### src/rtl/enum_type.sv
// Shared game-state encoding for the Tetris engine and its command path.
package enum_type;

    typedef enum logic [3:0] {
        NONE   = 4'd0,
        WAIT   = 4'd1,
        LEFT   = 4'd2,
        RIGHT  = 4'd3,
        DOWN   = 4'd4,
        DROP   = 4'd5,
        ROTATE = 4'd6,
        BAR    = 4'd7
    } state_type;

    localparam int CMD_W = $bits(state_type);

endpackage

### src/rtl/cmd_arbiter_rr_arbiter.sv
// Round-robin arbiter: search starts one past the last granted index.
module rr_arbiter #(
    parameter int N = 4
) (
    input  logic         clk,
    input  logic         reset_n,
    input  logic [N-1:0] req,
    input  logic         advance,
    output logic [N-1:0] grant
);

    localparam int IW = (N > 1) ? $clog2(N) : 1;

    logic [IW-1:0] last_q;
    logic [IW-1:0] last_d;
    logic [IW-1:0] grant_idx;
    logic          found;

    // Pick the first requester after the last grant, wrapping modulo N.
    always_comb begin
        grant     = '0;
        grant_idx = last_q;
        found     = 1'b0;
        for (int off = 1; off <= N; off++) begin
            if (!found && req[(int'(last_q) + off) % N]) begin
                found = 1'b1;
                grant[(int'(last_q) + off) % N] = 1'b1;
                grant_idx = IW'((int'(last_q) + off) % N);
            end
        end
        last_d = advance ? grant_idx : last_q;
    end

    // Pointer moves only when the grant actually turned into a transfer.
    always_ff @(posedge clk or negedge reset_n) begin
        if (!reset_n) begin
            last_q <= '0;
        end else begin
            last_q <= last_d;
        end
    end

endmodule

### src/rtl/cmd_arbiter.sv
// Two-class round-robin merge of game commands into a FIFO; one command is
// issued per engine WAIT window as a single-cycle pulse on control.
// Optional macro CMD_COALESCE_EN: drop repeated low-class DOWN/BAR commands
// that match the most recently queued entry and count them.
module cmd_arbiter
    import enum_type::*;
#(
    parameter int               NREQ      = 4,
    parameter int               QSIZE     = 16,
    parameter logic [NREQ-1:0]  PRIO_MASK = 4'b0011
) (
    input  logic                      clk,
    input  logic                      reset_n,
    input  logic [NREQ-1:0]           req_valid,
    input  logic [NREQ*CMD_W-1:0]     req_cmd,
    output logic [NREQ-1:0]           req_ready,
    input  state_type                 state,
    input  logic                      flush,
    output state_type                 control,
    output logic [$clog2(QSIZE):0]    q_count,
    output logic [15:0]               coalesce_cnt
);

    localparam int AW = $clog2(QSIZE);
    localparam int CW = AW + 1;

    state_type       mem [QSIZE];
    logic [AW-1:0]   wptr_q, wptr_d, rptr_q, rptr_d;
    logic [CW-1:0]   count_q, count_d;
    state_type       control_q, control_d;

    state_type       cmd_a [NREQ];
    logic [NREQ-1:0] elig, hi_grant, lo_grant, grant;
    logic            any_hi, any_elig, pop, full, blocked, transfer, push, coal;
    logic            hi_adv, lo_adv;
    state_type       grant_cmd;

    genvar gi;
    generate
        for (gi = 0; gi < NREQ; gi++) begin : g_req
            assign cmd_a[gi] = state_type'(req_cmd[gi*CMD_W +: CMD_W]);
            assign elig[gi]  = req_valid[gi] && (cmd_a[gi] != NONE);
        end
    endgenerate

    rr_arbiter #(.N(NREQ)) u_hi (
        .clk(clk), .reset_n(reset_n), .req(elig & PRIO_MASK),
        .advance(hi_adv), .grant(hi_grant)
    );

    rr_arbiter #(.N(NREQ)) u_lo (
        .clk(clk), .reset_n(reset_n), .req(elig & ~PRIO_MASK),
        .advance(lo_adv), .grant(lo_grant)
    );

    // Grant selection, handshake and FIFO next-state.
    always_comb begin
        any_hi    = |(elig & PRIO_MASK);
        any_elig  = |elig;
        grant     = any_hi ? hi_grant : lo_grant;
        grant_cmd = NONE;
        for (int i = 0; i < NREQ; i++) begin
            if (grant[i]) grant_cmd = cmd_a[i];
        end
        pop     = (state == WAIT) && (count_q != '0) && (control_q == NONE) && !flush;
        full    = (count_q == CW'(QSIZE));
        blocked = flush || (full && !pop) || !reset_n;
        if (blocked)       req_ready = '0;
        else if (any_elig) req_ready = grant;
        else               req_ready = req_valid;   // NONE commands are simply discarded
        transfer = !blocked && any_elig;
        hi_adv   = transfer && any_hi;
        lo_adv   = transfer && !any_hi;
        push     = transfer && !coal;

        wptr_d    = wptr_q + AW'(push);
        rptr_d    = rptr_q + AW'(pop);
        count_d   = count_q + CW'(push) - CW'(pop);
        control_d = pop ? mem[rptr_q] : NONE;
        if (flush) begin
            wptr_d    = '0;
            rptr_d    = '0;
            count_d   = '0;
            control_d = NONE;
        end
    end

`ifdef CMD_COALESCE_EN
    state_type tail_q, tail_d;
    logic [15:0] coal_cnt_q, coal_cnt_d;
    logic        tail_live;

    // A tail entry being popped right now is no longer a coalescing target.
    always_comb begin
        tail_live  = (count_q != '0) && !((count_q == CW'(1)) && pop);
        coal       = !any_hi && ((grant_cmd == DOWN) || (grant_cmd == BAR))
                     && tail_live && (tail_q == grant_cmd);
        tail_d     = push ? grant_cmd : tail_q;
        coal_cnt_d = coal_cnt_q;
        if (transfer && coal && (coal_cnt_q != 16'hFFFF)) coal_cnt_d = coal_cnt_q + 16'd1;
    end

    // Remember the last pushed command and the saturating coalesce count.
    always_ff @(posedge clk or negedge reset_n) begin
        if (!reset_n) begin
            tail_q     <= NONE;
            coal_cnt_q <= '0;
        end else begin
            tail_q     <= tail_d;
            coal_cnt_q <= coal_cnt_d;
        end
    end

    assign coalesce_cnt = coal_cnt_q;
`else
    assign coal         = 1'b0;
    assign coalesce_cnt = '0;
`endif

    // Queue storage: write at the tail, read only through the control register.
    always_ff @(posedge clk) begin
        if (push && !flush) mem[wptr_q] <= grant_cmd;
    end

    // Pointers, occupancy and the issued-command register.
    always_ff @(posedge clk or negedge reset_n) begin
        if (!reset_n) begin
            wptr_q    <= '0;
            rptr_q    <= '0;
            count_q   <= '0;
            control_q <= NONE;
        end else begin
            wptr_q    <= wptr_d;
            rptr_q    <= rptr_d;
            count_q   <= count_d;
            control_q <= control_d;
        end
    end

    assign control = control_q;
    assign q_count = count_q;

endmodule
### config.mk
export PLATFORM = asap7
export DESIGN_NAME = cmd_arbiter
export DESIGN_NICKNAME = d
export VERILOG_FILES = /design/src/rtl/enum_type.sv /design/src/rtl/cmd_arbiter_rr_arbiter.sv /design/src/rtl/cmd_arbiter.sv
export SDC_FILE = /design/constraint.sdc
export NUM_CORES = 1
export LEC_CHECK = 0
export BUFFER_PORTS_ARGS = -buffer_cell BUFx4_ASAP7_75t_R
export CAP_MARGIN = 20
export CELL_PAD_IN_SITES_DETAIL_PLACEMENT = 0
export CELL_PAD_IN_SITES_GLOBAL_PLACEMENT = 1
export CORE_MARGIN = 1
export CORE_UTILIZATION = 43
export CORNER = BC
export CTS_CLUSTER_DIAMETER = 20
export DETAILED_ROUTE_END_ITERATION = 10
export HOLD_SLACK_MARGIN = 2.0
export PLACE_DENSITY_LB_ADDON = 0.1
export SLEW_MARGIN = 20
export SYNTH_ARGS = -nofsm -noshare
export SYNTH_HDL_FRONTEND = slang
export SYNTH_HIERARCHICAL = 1
export SYNTH_MINIMUM_KEEP_SIZE = 0
export SYNTH_SLANG_ARGS = --single-unit
### constraint.sdc
# times in ps, capacitances in fF
create_clock -name clk -period 285 [get_ports clk]
set_input_delay 0 -clock clk [delete_from_list [all_inputs] [get_ports clk]]
set_output_delay 0 -clock clk [all_outputs]
set_load 2 [all_outputs]
# Word level (Yosys, flattened, before mapping)
# Memory sizes are Yosys's and may differ from the RTL's.
# Index checks and enable logic that the tools add are counted.
[word_totals]
regBits = 21
ram_bits = 64
inputBits = 27
output_inout_bits = 29
wordCells = 186
mem_count = 1
[memory_table]
columns = ["memory", "depth", "width", "read_ports", "rd_clocked_by_memory_dff", "write_ports", "line", "source"]
rows = [
  ["mem", 16, 4, 1, 0, 1, "cmd_arbiter.sv:27", "state_type mem [QSIZE];"],
]
[op_classes]
n_addsub = 12
n_lt_le_gt_ge = 16
n_eq_ne = 2
muxes = 76
n_bitwise = 14
reduce_logical = 59
[op_table]
columns = ["operator", "count"]
rows = [
  ["4-bit 2-to-1 mux", 19],
  ["3-bit by 4-bit less-than comparator with 1-bit output (second input constant)", 8],
  ["1-bit 2-to-1 mux", 32],
  ["1-bit logical AND", 26],
  ["3-bit by 1-bit greater-or-equal comparator with 1-bit output (second input constant)", 8],
  ["4-bit OR", 6],
  ["4-bit nonzero test", 6],
  ["2-bit OR reduction", 9],
  ["1-bit binary-select mux with 2-bit select", 8],
  ["1-bit demux with 2-bit select", 8],
  ["2-bit 2-to-1 mux", 8],
  ["1-bit zero test", 11],
  ["2-bit by 1-bit adder with 2-bit output (second input constant)", 4],
  ["2-bit adder (second input constant)", 4],
  ["4-bit by 1-bit adder with 4-bit output", 2],
  ["1-bit bitwise AND (first input constant)", 8],
  ["5-bit by 1-bit adder with 5-bit output", 1],
  ["5-bit == test (second input constant)", 1],
  ["5-bit 2-to-1 mux", 1],
  ["5-bit nonzero test", 1],
  ["5-bit by 1-bit subtractor with 5-bit output", 1],
  ["4-bit by 1-bit == test with 1-bit output (second input constant)", 1],
  ["4-bit zero test", 1],
  ["2-bit AND reduction", 2],
  ["other kinds (2)", 3],
]

# Depth between registers and ports, before layout
# Gate-level depths: netlist of the first run.
[logic_depth]
ltp_word = 21
ltp_mapped = 14
ltp_nobuf = 11

# Hierarchy
# The synthesis of the first run kept the hierarchy.
[modules_own_cells]
columns = ["mod", "n_inst", "cells_per_inst", "area_per_inst_um2", "seq_area_each_um2"]
rows = [
  ["cmd_arbiter", 1, 533, 67.695, 25.107],
  ["rr_arbiter (u_hi)", 1, 52, 5.395, 0.758],
  ["rr_arbiter (u_lo)", 1, 46, 5.307, 0.758],
]

# Least setup slack after synthesis of the first run
# OpenSTA, ideal clock, no wires.
[synth_timing]
kind = "register to register"
from = "reg control_q[3] (netlist: control[3])"
to = "reg count_q[4] (netlist: q_count[4])"
setup_time_ps = 14.6
t_arrival_ps = 274.5
required_ps = 270.4
slack_ps = -4.1
path_stages_with_launch = 13
n_path_buf = 2
synth_period_minus_slack_ps = 289.1
path_cell_list = "DFFASRHQNx1 -> INVx1 -> OR5x1 -> OA33x2 -> BUFx6f -> BUFx3 -> NOR3x1 -> OAI21x1 -> FAx1 -> NOR2x1 -> AO21x1 -> XNOR2x2 -> AND2x2"
[synth_via]
elab_chain_len = 12
[synth_rtl]
columns = ["element", "line", "source"]
rows = [
  ["start: declaration", "cmd_arbiter.sv:30", "state_type control_q, control_d;"],
  ["start signal: assignment", "cmd_arbiter.sv:136", "control_q <= control_d;"],
  ["4-bit zero test *", "cmd_arbiter.sv:65", "pop = (state == WAIT) && (count_q != '0) && (control_q == NONE) && !flush;"],
  ["1-bit logical AND * (2 in series)", "cmd_arbiter.sv:65", ""],
  ["1-bit zero test", "cmd_arbiter.sv:67", "blocked = flush || (full && !pop) || !reset_n;"],
  ["1-bit logical AND", "cmd_arbiter.sv:67", ""],
  ["1-bit logical OR (2 in series)", "cmd_arbiter.sv:67", ""],
  ["1-bit zero test", "cmd_arbiter.sv:71", "transfer = !blocked && any_elig;"],
  ["1-bit logical AND", "cmd_arbiter.sv:71", ""],
  ["5-bit by 1-bit adder with 5-bit output", "cmd_arbiter.sv:78", "count_d = count_q + CW'(push) - CW'(pop);"],
  ["5-bit by 1-bit subtractor with 5-bit output *", "cmd_arbiter.sv:78", ""],
  ["5-bit 2-to-1 mux *", "cmd_arbiter.sv:80", "if (flush) begin"],
  ["net count_d[4]", "cmd_arbiter.sv:29", "logic [CW-1:0] count_q, count_d;"],
  ["end signal: assignment", "cmd_arbiter.sv:135", "count_q <= count_d;"],
  ["end: declaration", "cmd_arbiter.sv:29", ""],
]
# The timed path passes the listed nets; every way through them passes the cells marked *.
# A chain may end at the register's enable or synchronous reset.

# Worst setup path after layout of the first run
[layout_timing]
from = "reg control_q[2] (netlist: control[2])"
to = "reg count_q[2] (netlist: q_count[2])"
# The elaborated chain is that of the path after synthesis.

==> impl_metrics.csv, run 1 <==
group,metric,value,unit
global_route,grt_pass1_vias,5193,
synthesis,yosysTopAreaCell,"DFFHQNx1",
synthesis,yosys.area.top_type_share,23.81,%
clocking,clkSlewWorstSetupHoldPaths,20,ps
detailed_routing,drt_iter0_drc,195,
run,drv_cap,0,
global_route,grt_max_degree,31,
synthesis,seq_area_frac_synth,33.96,%
power,ir_worst_vdd,4075,uV
clocking,cts_buffer_depth,2,
timing,post-route-min-period,267.4,ps
power,p_sw,0.5249,mW
detailed_routing,dr_wl_m3,739,microns
power,pwr-share-seq,37.5,%
final_layout,finalNetCount,720,
power,p_leak,54.16,nW
worst_setup_path,crit_type,"register to register",
detailed_routing,top_layer_used,"M5",
clocking,cts_tree,"done",
final_layout,final_common_cell,"OA21x2",
clocking,cts_buffers,9,
clocking,clock-sinks,85,
global_route,grtUsageTotal,8.166,%
detailed_routing,num_vias,5665,
detailed_routing,drc,0,
clocking,cts_setup_buffers,0,
worst_hold_path,hold_path.class,"input pin to register",
timing,slew_headroom,71.09,%
placement,port_buffers,39,
final_layout,drive_gt1_share,39.60,%
synthesis,syn_avg_cell_area,0.1242,sq um
power,comb_power_share,42.1,%
final_layout,mostFrequentLayoutCells,"OA21x2 (81), NAND2x1 (76), AO21x1 (69), DFFHQNx1 (64), BUFx4 (48)",
detailed_routing,viasPerCell,7.126,
synthesis,synth.area.top_cells,"DFFHQNx1 (24%), OA21x2 (11%), DFFASRHQNx1 (10%), NAND2x1 (8.5%), AO21x1 (7.7%)",
synthesis,synth_cells,631,
timing,hold_violations,0,
timing,worst_pin_slew,92.50,ps
timing,setup_viol,0,
worst_setup_path,cp-start-kind,"register",
synthesis,synth.distinct_cells,40,
final_layout,diodes,0,
floorplanning,die_x,15.50,microns
detailed_routing,wl_m4,89,microns
floorplanning,coreArea,177.9,sq um
clocking,cts_hold_buf,11,
floorplanning,dieHeight,15.50,microns
timing,fin_skew,3.572,ps
worst_setup_path,worstPathRequired,321,ps
timing,min_period_over_period,93.84,%
floorplanning,rows,49,
floorplanning,boundaryPins,56,
final_layout,postLayoutCoreUtil,48.52,%
worst_setup_path,end_kind,"register",
power,swShare,34.06,%
power,internal_power,1.016,mW
run_status,status,"complete, no violations",
floorplanning,die_area,240.3,sq um
detailed_routing,firstDrtPassIters,4,
timing,whs,4.397,ps
detailed_routing,ant_nets,0,
placement,place_congestion,0.5819,
detailed_routing,m2Wirelength,717,microns
synthesis,ys_warn_count,34,
worst_setup_path,path_max_fanout,4,
worst_setup_path,cp.arrival,303,ps
timing,setup-tns-final,0,ps
final_layout,syn_to_final_growth,10.10,%
clocking,cts_resized,0,
power,p_per_area,17860,mW/mm^2
clocking,clk_latency,49,ps
placement,dp_hpwl,1163,microns
timing,rsz0062_at_grt,"false",
global_route,grt_pass1_wl,2591,microns
detailed_routing,routed_wl,1592,microns
synthesis,synth-seq-cells,85,
synthesis,syn_area,78.40,sq um
power,pwr-share-clk,20.4,%
timing,maxSlewViolCount,0,
clocking,h-tree-depth,3,
clocking,cts-root-buf,"BUFx4",
timing,timing.fmax,3739,MHz
floorplanning,initial_utilization,44.07,%
detailed_routing,wire_per_inst,2.003,microns
global_route,overflow,0,
==> registers in the layout, indices dropped and copies added (netlist names) <==
register,cells
u_hi/last_q,2
u_lo/last_q,2
mem,64
control,4
q_count,5
wptr_q,4
rptr_q,4
==> cell type report <==
class / instances / area, sq um
repair buffers: 73 / 6.911
inverters: 37 / 1.618
flip-flops and latches: 85 / 26.62
well taps: 98 / 2.858
tie cells: 52 / 2.274
fillers: 965 / 91.58
clock inverters: 4 / 0.3353
clock buffers: 12 / 1.604
multi-input cells: 434 / 44.09
==> stage by stage <==
step | instance area [sq um] | setup slack (ps) | instances | power [mW]
floorplan | 80.66 | 0.04460 | 679 | 1.178
global placement | 83.57 | 20.78 | 768 | 1.231
detailed placement | 83.57 | 20.23 | 768 | 1.235
CTS | 86.31 | 15.98 | 795 | 1.544
global route | 86.31 | 6.762 | 795 | 1.594
finish | 86.31 | 17.55 | 795 | 1.541
==> per-layer routing <==
| metal | track usage [%] | vias up |
|---|---|---|
| M7 | 0 | - |
| M6 | 0 | 0 |
| M5 | 2.294 | 0 |
| M4 | 1.948 | 48 |
| M3 | 15.33 | 256 |
| M2 | 20.28 | 3134 |
| M1 | - | 2227 |
==> power by group through the flow <==
stage                     Combinational (mW)  Sequential [mW]  Clock [mW]
final                                  0.649            0.579       0.314
after global routing                   0.679            0.583       0.331
after CTS                              0.646            0.579       0.319
after detailed placement               0.640            0.595           0
after global placement                 0.637            0.594           0
after floorplan                        0.587            0.591           0
==> cells by family after synthesis <==
kind of cell             count (synthesis)  synth area share, %
other                                    4               0.2232
adder cells (fa/ha/maj)                  1               0.2604
AND/OR/NAND/NOR                        212                25.05
flip-flops                              85                33.96
XOR/XNOR                                 9                1.878
buffers and inverters                  108                9.745
AO/OA/AOI/OAI                          212                28.88
==> critical path, stage by stage (launching register included) <==
cell         delay [ps]
DFFASRHQNx1          42
INVx1                 8
OR5x1                38
OA33x2               37
OA21x2               27
OAI21x1              16
FAx1                 26
XNOR2x2              26
XNOR2x2              20
AND2x2               14
==> worst paths after layout <==
check	end	startpoint	slack, ps	cells past startpoint
worst max-delay path	q_count[2]	control[2]	18	9
worst min-delay path	rptr_q[2]	flush	4	4
worst max register to register	q_count[2]	control[2]	18	9
worst min register to register	mem[8][2]	mem[8][2]	45	2
max in group asynchronous	wptr_q[2]	reset_n	258	5
min in group asynchronous	control[3]	reset_n	7	5
==> synthesized netlist by cell type <==
library cell,count
OR3x4,3
XNOR2x1,2
BUFx12f,1
NOR2x1,12
OA211x2,24
AO22x1,3
AO221x1,11
OR3x1,13
BUFx2,51
INVx1,37
NOR3x1,5
AOI22x1,1
DFFASRHQNx1,21
TIELOx1,1
AO21x1,69
OR4x1,12
AO21x2,1
AOI21x1,3
FAx1,1
AND3x1,10
XNOR2x2,6
OR2x2,21
BUFx6f,6
TIEHIx1,3
DFFHQNx1,64
AND2x2,45
AO32x1,1
OR3x2,1
NAND2x1,76
OA22x2,1
OA33x2,1
OA222x2,1
OAI21x1,5
OR5x1,14
AOI211x1,9
AOI221x1,1
BUFx3,12
XOR2x2,1
OA21x2,81
BUFx4f,1
No activity file was read; power rests on OpenSTA's default activity.
==> run 2, diff against run 1 <==
Settings changed: CORE_ASPECT_RATIO set to 0.7.
==> run 2 against run 1 <==
Combinational power is 0.6% lower. Largest power group unchanged. Die area is 0.36% higher. Critical path depth stayed put. Final cell count is 2.6% lower. Largest cell class unchanged. Critical path type unchanged. Clock power is 7.6% lower. Global-route usage is 0.080 points lower.
==> impl_metrics.csv, run 2 (synthesized netlist as in run 1, its figures left out) <==
group,metric,value,unit
run_status,status,"complete, no violations",
detailed_routing,wire_per_inst,2.083,microns
timing,hold_violations,0,
timing,finalWorstSetupSlack,14.35,ps
clocking,h-tree-depth,3,
final_layout,mostFrequentLayoutCells,"OA21x2 (81), NAND2x1 (76), AO21x1 (69), DFFHQNx1 (64), BUFx4 (48)",
worst_setup_path,path_cells,"INVx1 -> OR5x1 -> OA33x2 -> OA21x2 -> OAI21x1 -> FAx1 -> XNOR2x2 -> XNOR2x2 -> AND2x2",
final_layout,largest_reg_flops,64,
detailed_routing,num_vias,5699,
final_layout,drive_gt1_share,39.16,%
timing,setup-tns-final,0,ps
floorplanning,boundaryPins,56,
floorplanning,coreArea,178.1,sq um
detailed_routing,viasPerCell,7.363,
floorplanning,dieHeight,13.30,microns
timing,maxSlewViolCount,0,
timing,slew_headroom,70.38,%
worst_setup_path,worstPathRequired,320,ps
clocking,clock-sinks,85,
worst_setup_path,cp_slowest_stage_delay,42,ps
final_layout,postLayoutCoreUtil,47.82,%
final_layout,final_common_cell,"OA21x2",
clocking,clk_latency,49,ps
global_route,overflow,0,
power,p_sw,0.5238,mW
final_layout,fin_area,85.19,sq um
clocking,cts-root-buf,"BUFx4",
worst_setup_path,path_buf_inv,1,
final_layout,seqCellArea,26.62,sq um
power,swShare,34.61,%
power,pwr-share-clk,19.2,%
worst_setup_path,cpLargestDelayFamily,"compound AO/OA/AOI/OAI gates",
final_layout,syn_to_final_growth,8.666,%
clocking,cts_buffers,9,
timing,post-route-min-period,270.7,ps
worst_setup_path,critical_path.slowest_cell,"DFFASRHQNx1",
global_route,grt_max_degree,36,
global_route,grt_pass1_wl,2570,microns
detailed_routing,routed_wl,1612,microns
placement,dpl_worst_slack,17.57,ps
timing,timing.fmax,3695,MHz
detailed_routing,ant_nets,0,
timing,min_period_over_period,94.96,%
floorplanning,initial_utilization,44.01,%
worst_setup_path,cp.arrival,306,ps
detailed_routing,firstDrtPassIters,4,
timing,setup_viol,0,
worst_setup_path,cp-start-kind,"register",
final_layout,fillers,965,
power,p_leak,53.27,nW
final_layout,finalNetCount,715,
worst_setup_path,crit_type,"register to register",
placement,dp_cells,749,
placement,port_buffers,39,
clocking,cts_resized,0,
global_route,grt_pass1_vias,5134,
timing,rsz0062_at_grt,"false",
final_layout,diodes,0,
worst_setup_path,path_max_fanout,5,
placement,postPlaceCellArea,82.79,sq um
worst_setup_path,end_kind,"register",
worst_setup_path,crit_top_cell,"XNOR2x2",
power,ir_worst_vdd,6357,uV
clocking,clkSlewWorstSetupHoldPaths,22,ps
floorplanning,die_area,241.2,sq um
timing,worst_pin_slew,94.78,ps
detailed_routing,drt_iter0_drc,150,
clocking,cts_buffer_depth,2,
floorplanning,die_x,18.14,microns
global_route,grtUsageTotal,8.086,%
worst_hold_path,hold_path.class,"input pin to async pin",
timing,fin_skew,4.168,ps
final_layout,final_cells,774,
detailed_routing,drc,0,
power,p_per_area,17770,mW/mm^2
run,drv_cap,0,
final_layout,multi_input_area,44.09,sq um
final_layout,top_register,"mem",
placement,dp_hpwl,1158,microns
clocking,cts_tree,"done",
floorplanning,rows,41,
placement,place_congestion,0.5594,
power,internal_power,0.9896,mW
power,pwr-share-seq,38.2,%
power,comb_power_share,42.6,%
==> run 2: power by group through the flow <==
stage	logic (mW)	clock network, mW	registers, mW
finish	0.645	0.290	0.578
global route	0.678	0.307	0.582
CTS	0.643	0.294	0.578
detailed placement	0.637	0	0.594
global placement	0.636	0	0.593
floorplan	0.587	0	0.591
==> run 2: path summary, 6_finish.rpt <==
| kind | startpoint | to | slack, ps | cells after the start |
|---|---|---|---|---|
| max in group asynchronous | reset_n | wptr_q[2] | 256 | 5 |
| min in group clk | state[0] | control[3] | 6 | 5 |
| hold / removal | reset_n | control[3] | 6 | 5 |
| setup reg to reg | control[3] | q_count[2] | 14 | 9 |
| hold reg to reg | mem[15][0] | mem[15][0] | 45 | 2 |
| setup / recovery | control[3] | q_count[2] | 14 | 9 |
==> run 2: final cells by class <==
cell class,instances,share of cell area [%]
Multi-Input combinational cell,434,51.75
Sequential cell,85,31.25
Timing Repair Buffer,68,7.565
Tap cell,82,2.807
Tie cell,52,2.670
Inverter,37,1.900
Clock buffer,12,1.626
Clock inverter,4,0.4279
==> run 2: worst register-to-register path: cells and delay by family, from the launching register on <==
| kind | cells | stage delay (ps) |
|---|---|---|
| AO/OA/AOI/OAI | 3 | 84 |
| flip-flops | 1 | 42 |
| XOR/XNOR | 2 | 47 |
| buffers and inverters | 1 | 9 |
| adder cells (fa/ha/maj) | 1 | 27 |
| AND/OR/NAND/NOR | 2 | 48 |
==> run 2: metrics by stage <==
| step | hold slack, ps | total power [mW] |
|---|---|---|
| after floorplan | -16.90 | 1.178 |
| after global placement | 21.02 | 1.230 |
| after detailed placement | 21.73 | 1.231 |
| after CTS | 5.305 | 1.515 |
| after global routing | 7.779 | 1.567 |
| final | 6.028 | 1.514 |
==> run 2: timing repair <==
item	in CTS	in global routing
hold endpoints to repair	32	0
setup buffers	0	0
hold buffers	9	0
==> run 2: routing by layer <==
| layer | part of all wire, % | wire length, microns | vias to the layer above | track usage [%] |
|---|---|---|---|---|
| M7 | 0 | 0 | - | 0 |
| M6 | 0 | 0 | 0 | 0 |
| M5 | 2.5 | 40 | 0 | 1.621 |
| M4 | 8.6 | 138 | 48 | 2.565 |
| M3 | 42 | 681 | 268 | 13.78 |
| M2 | 47 | 752 | 3165 | 22.01 |
| M1 | - | - | 2218 | - |
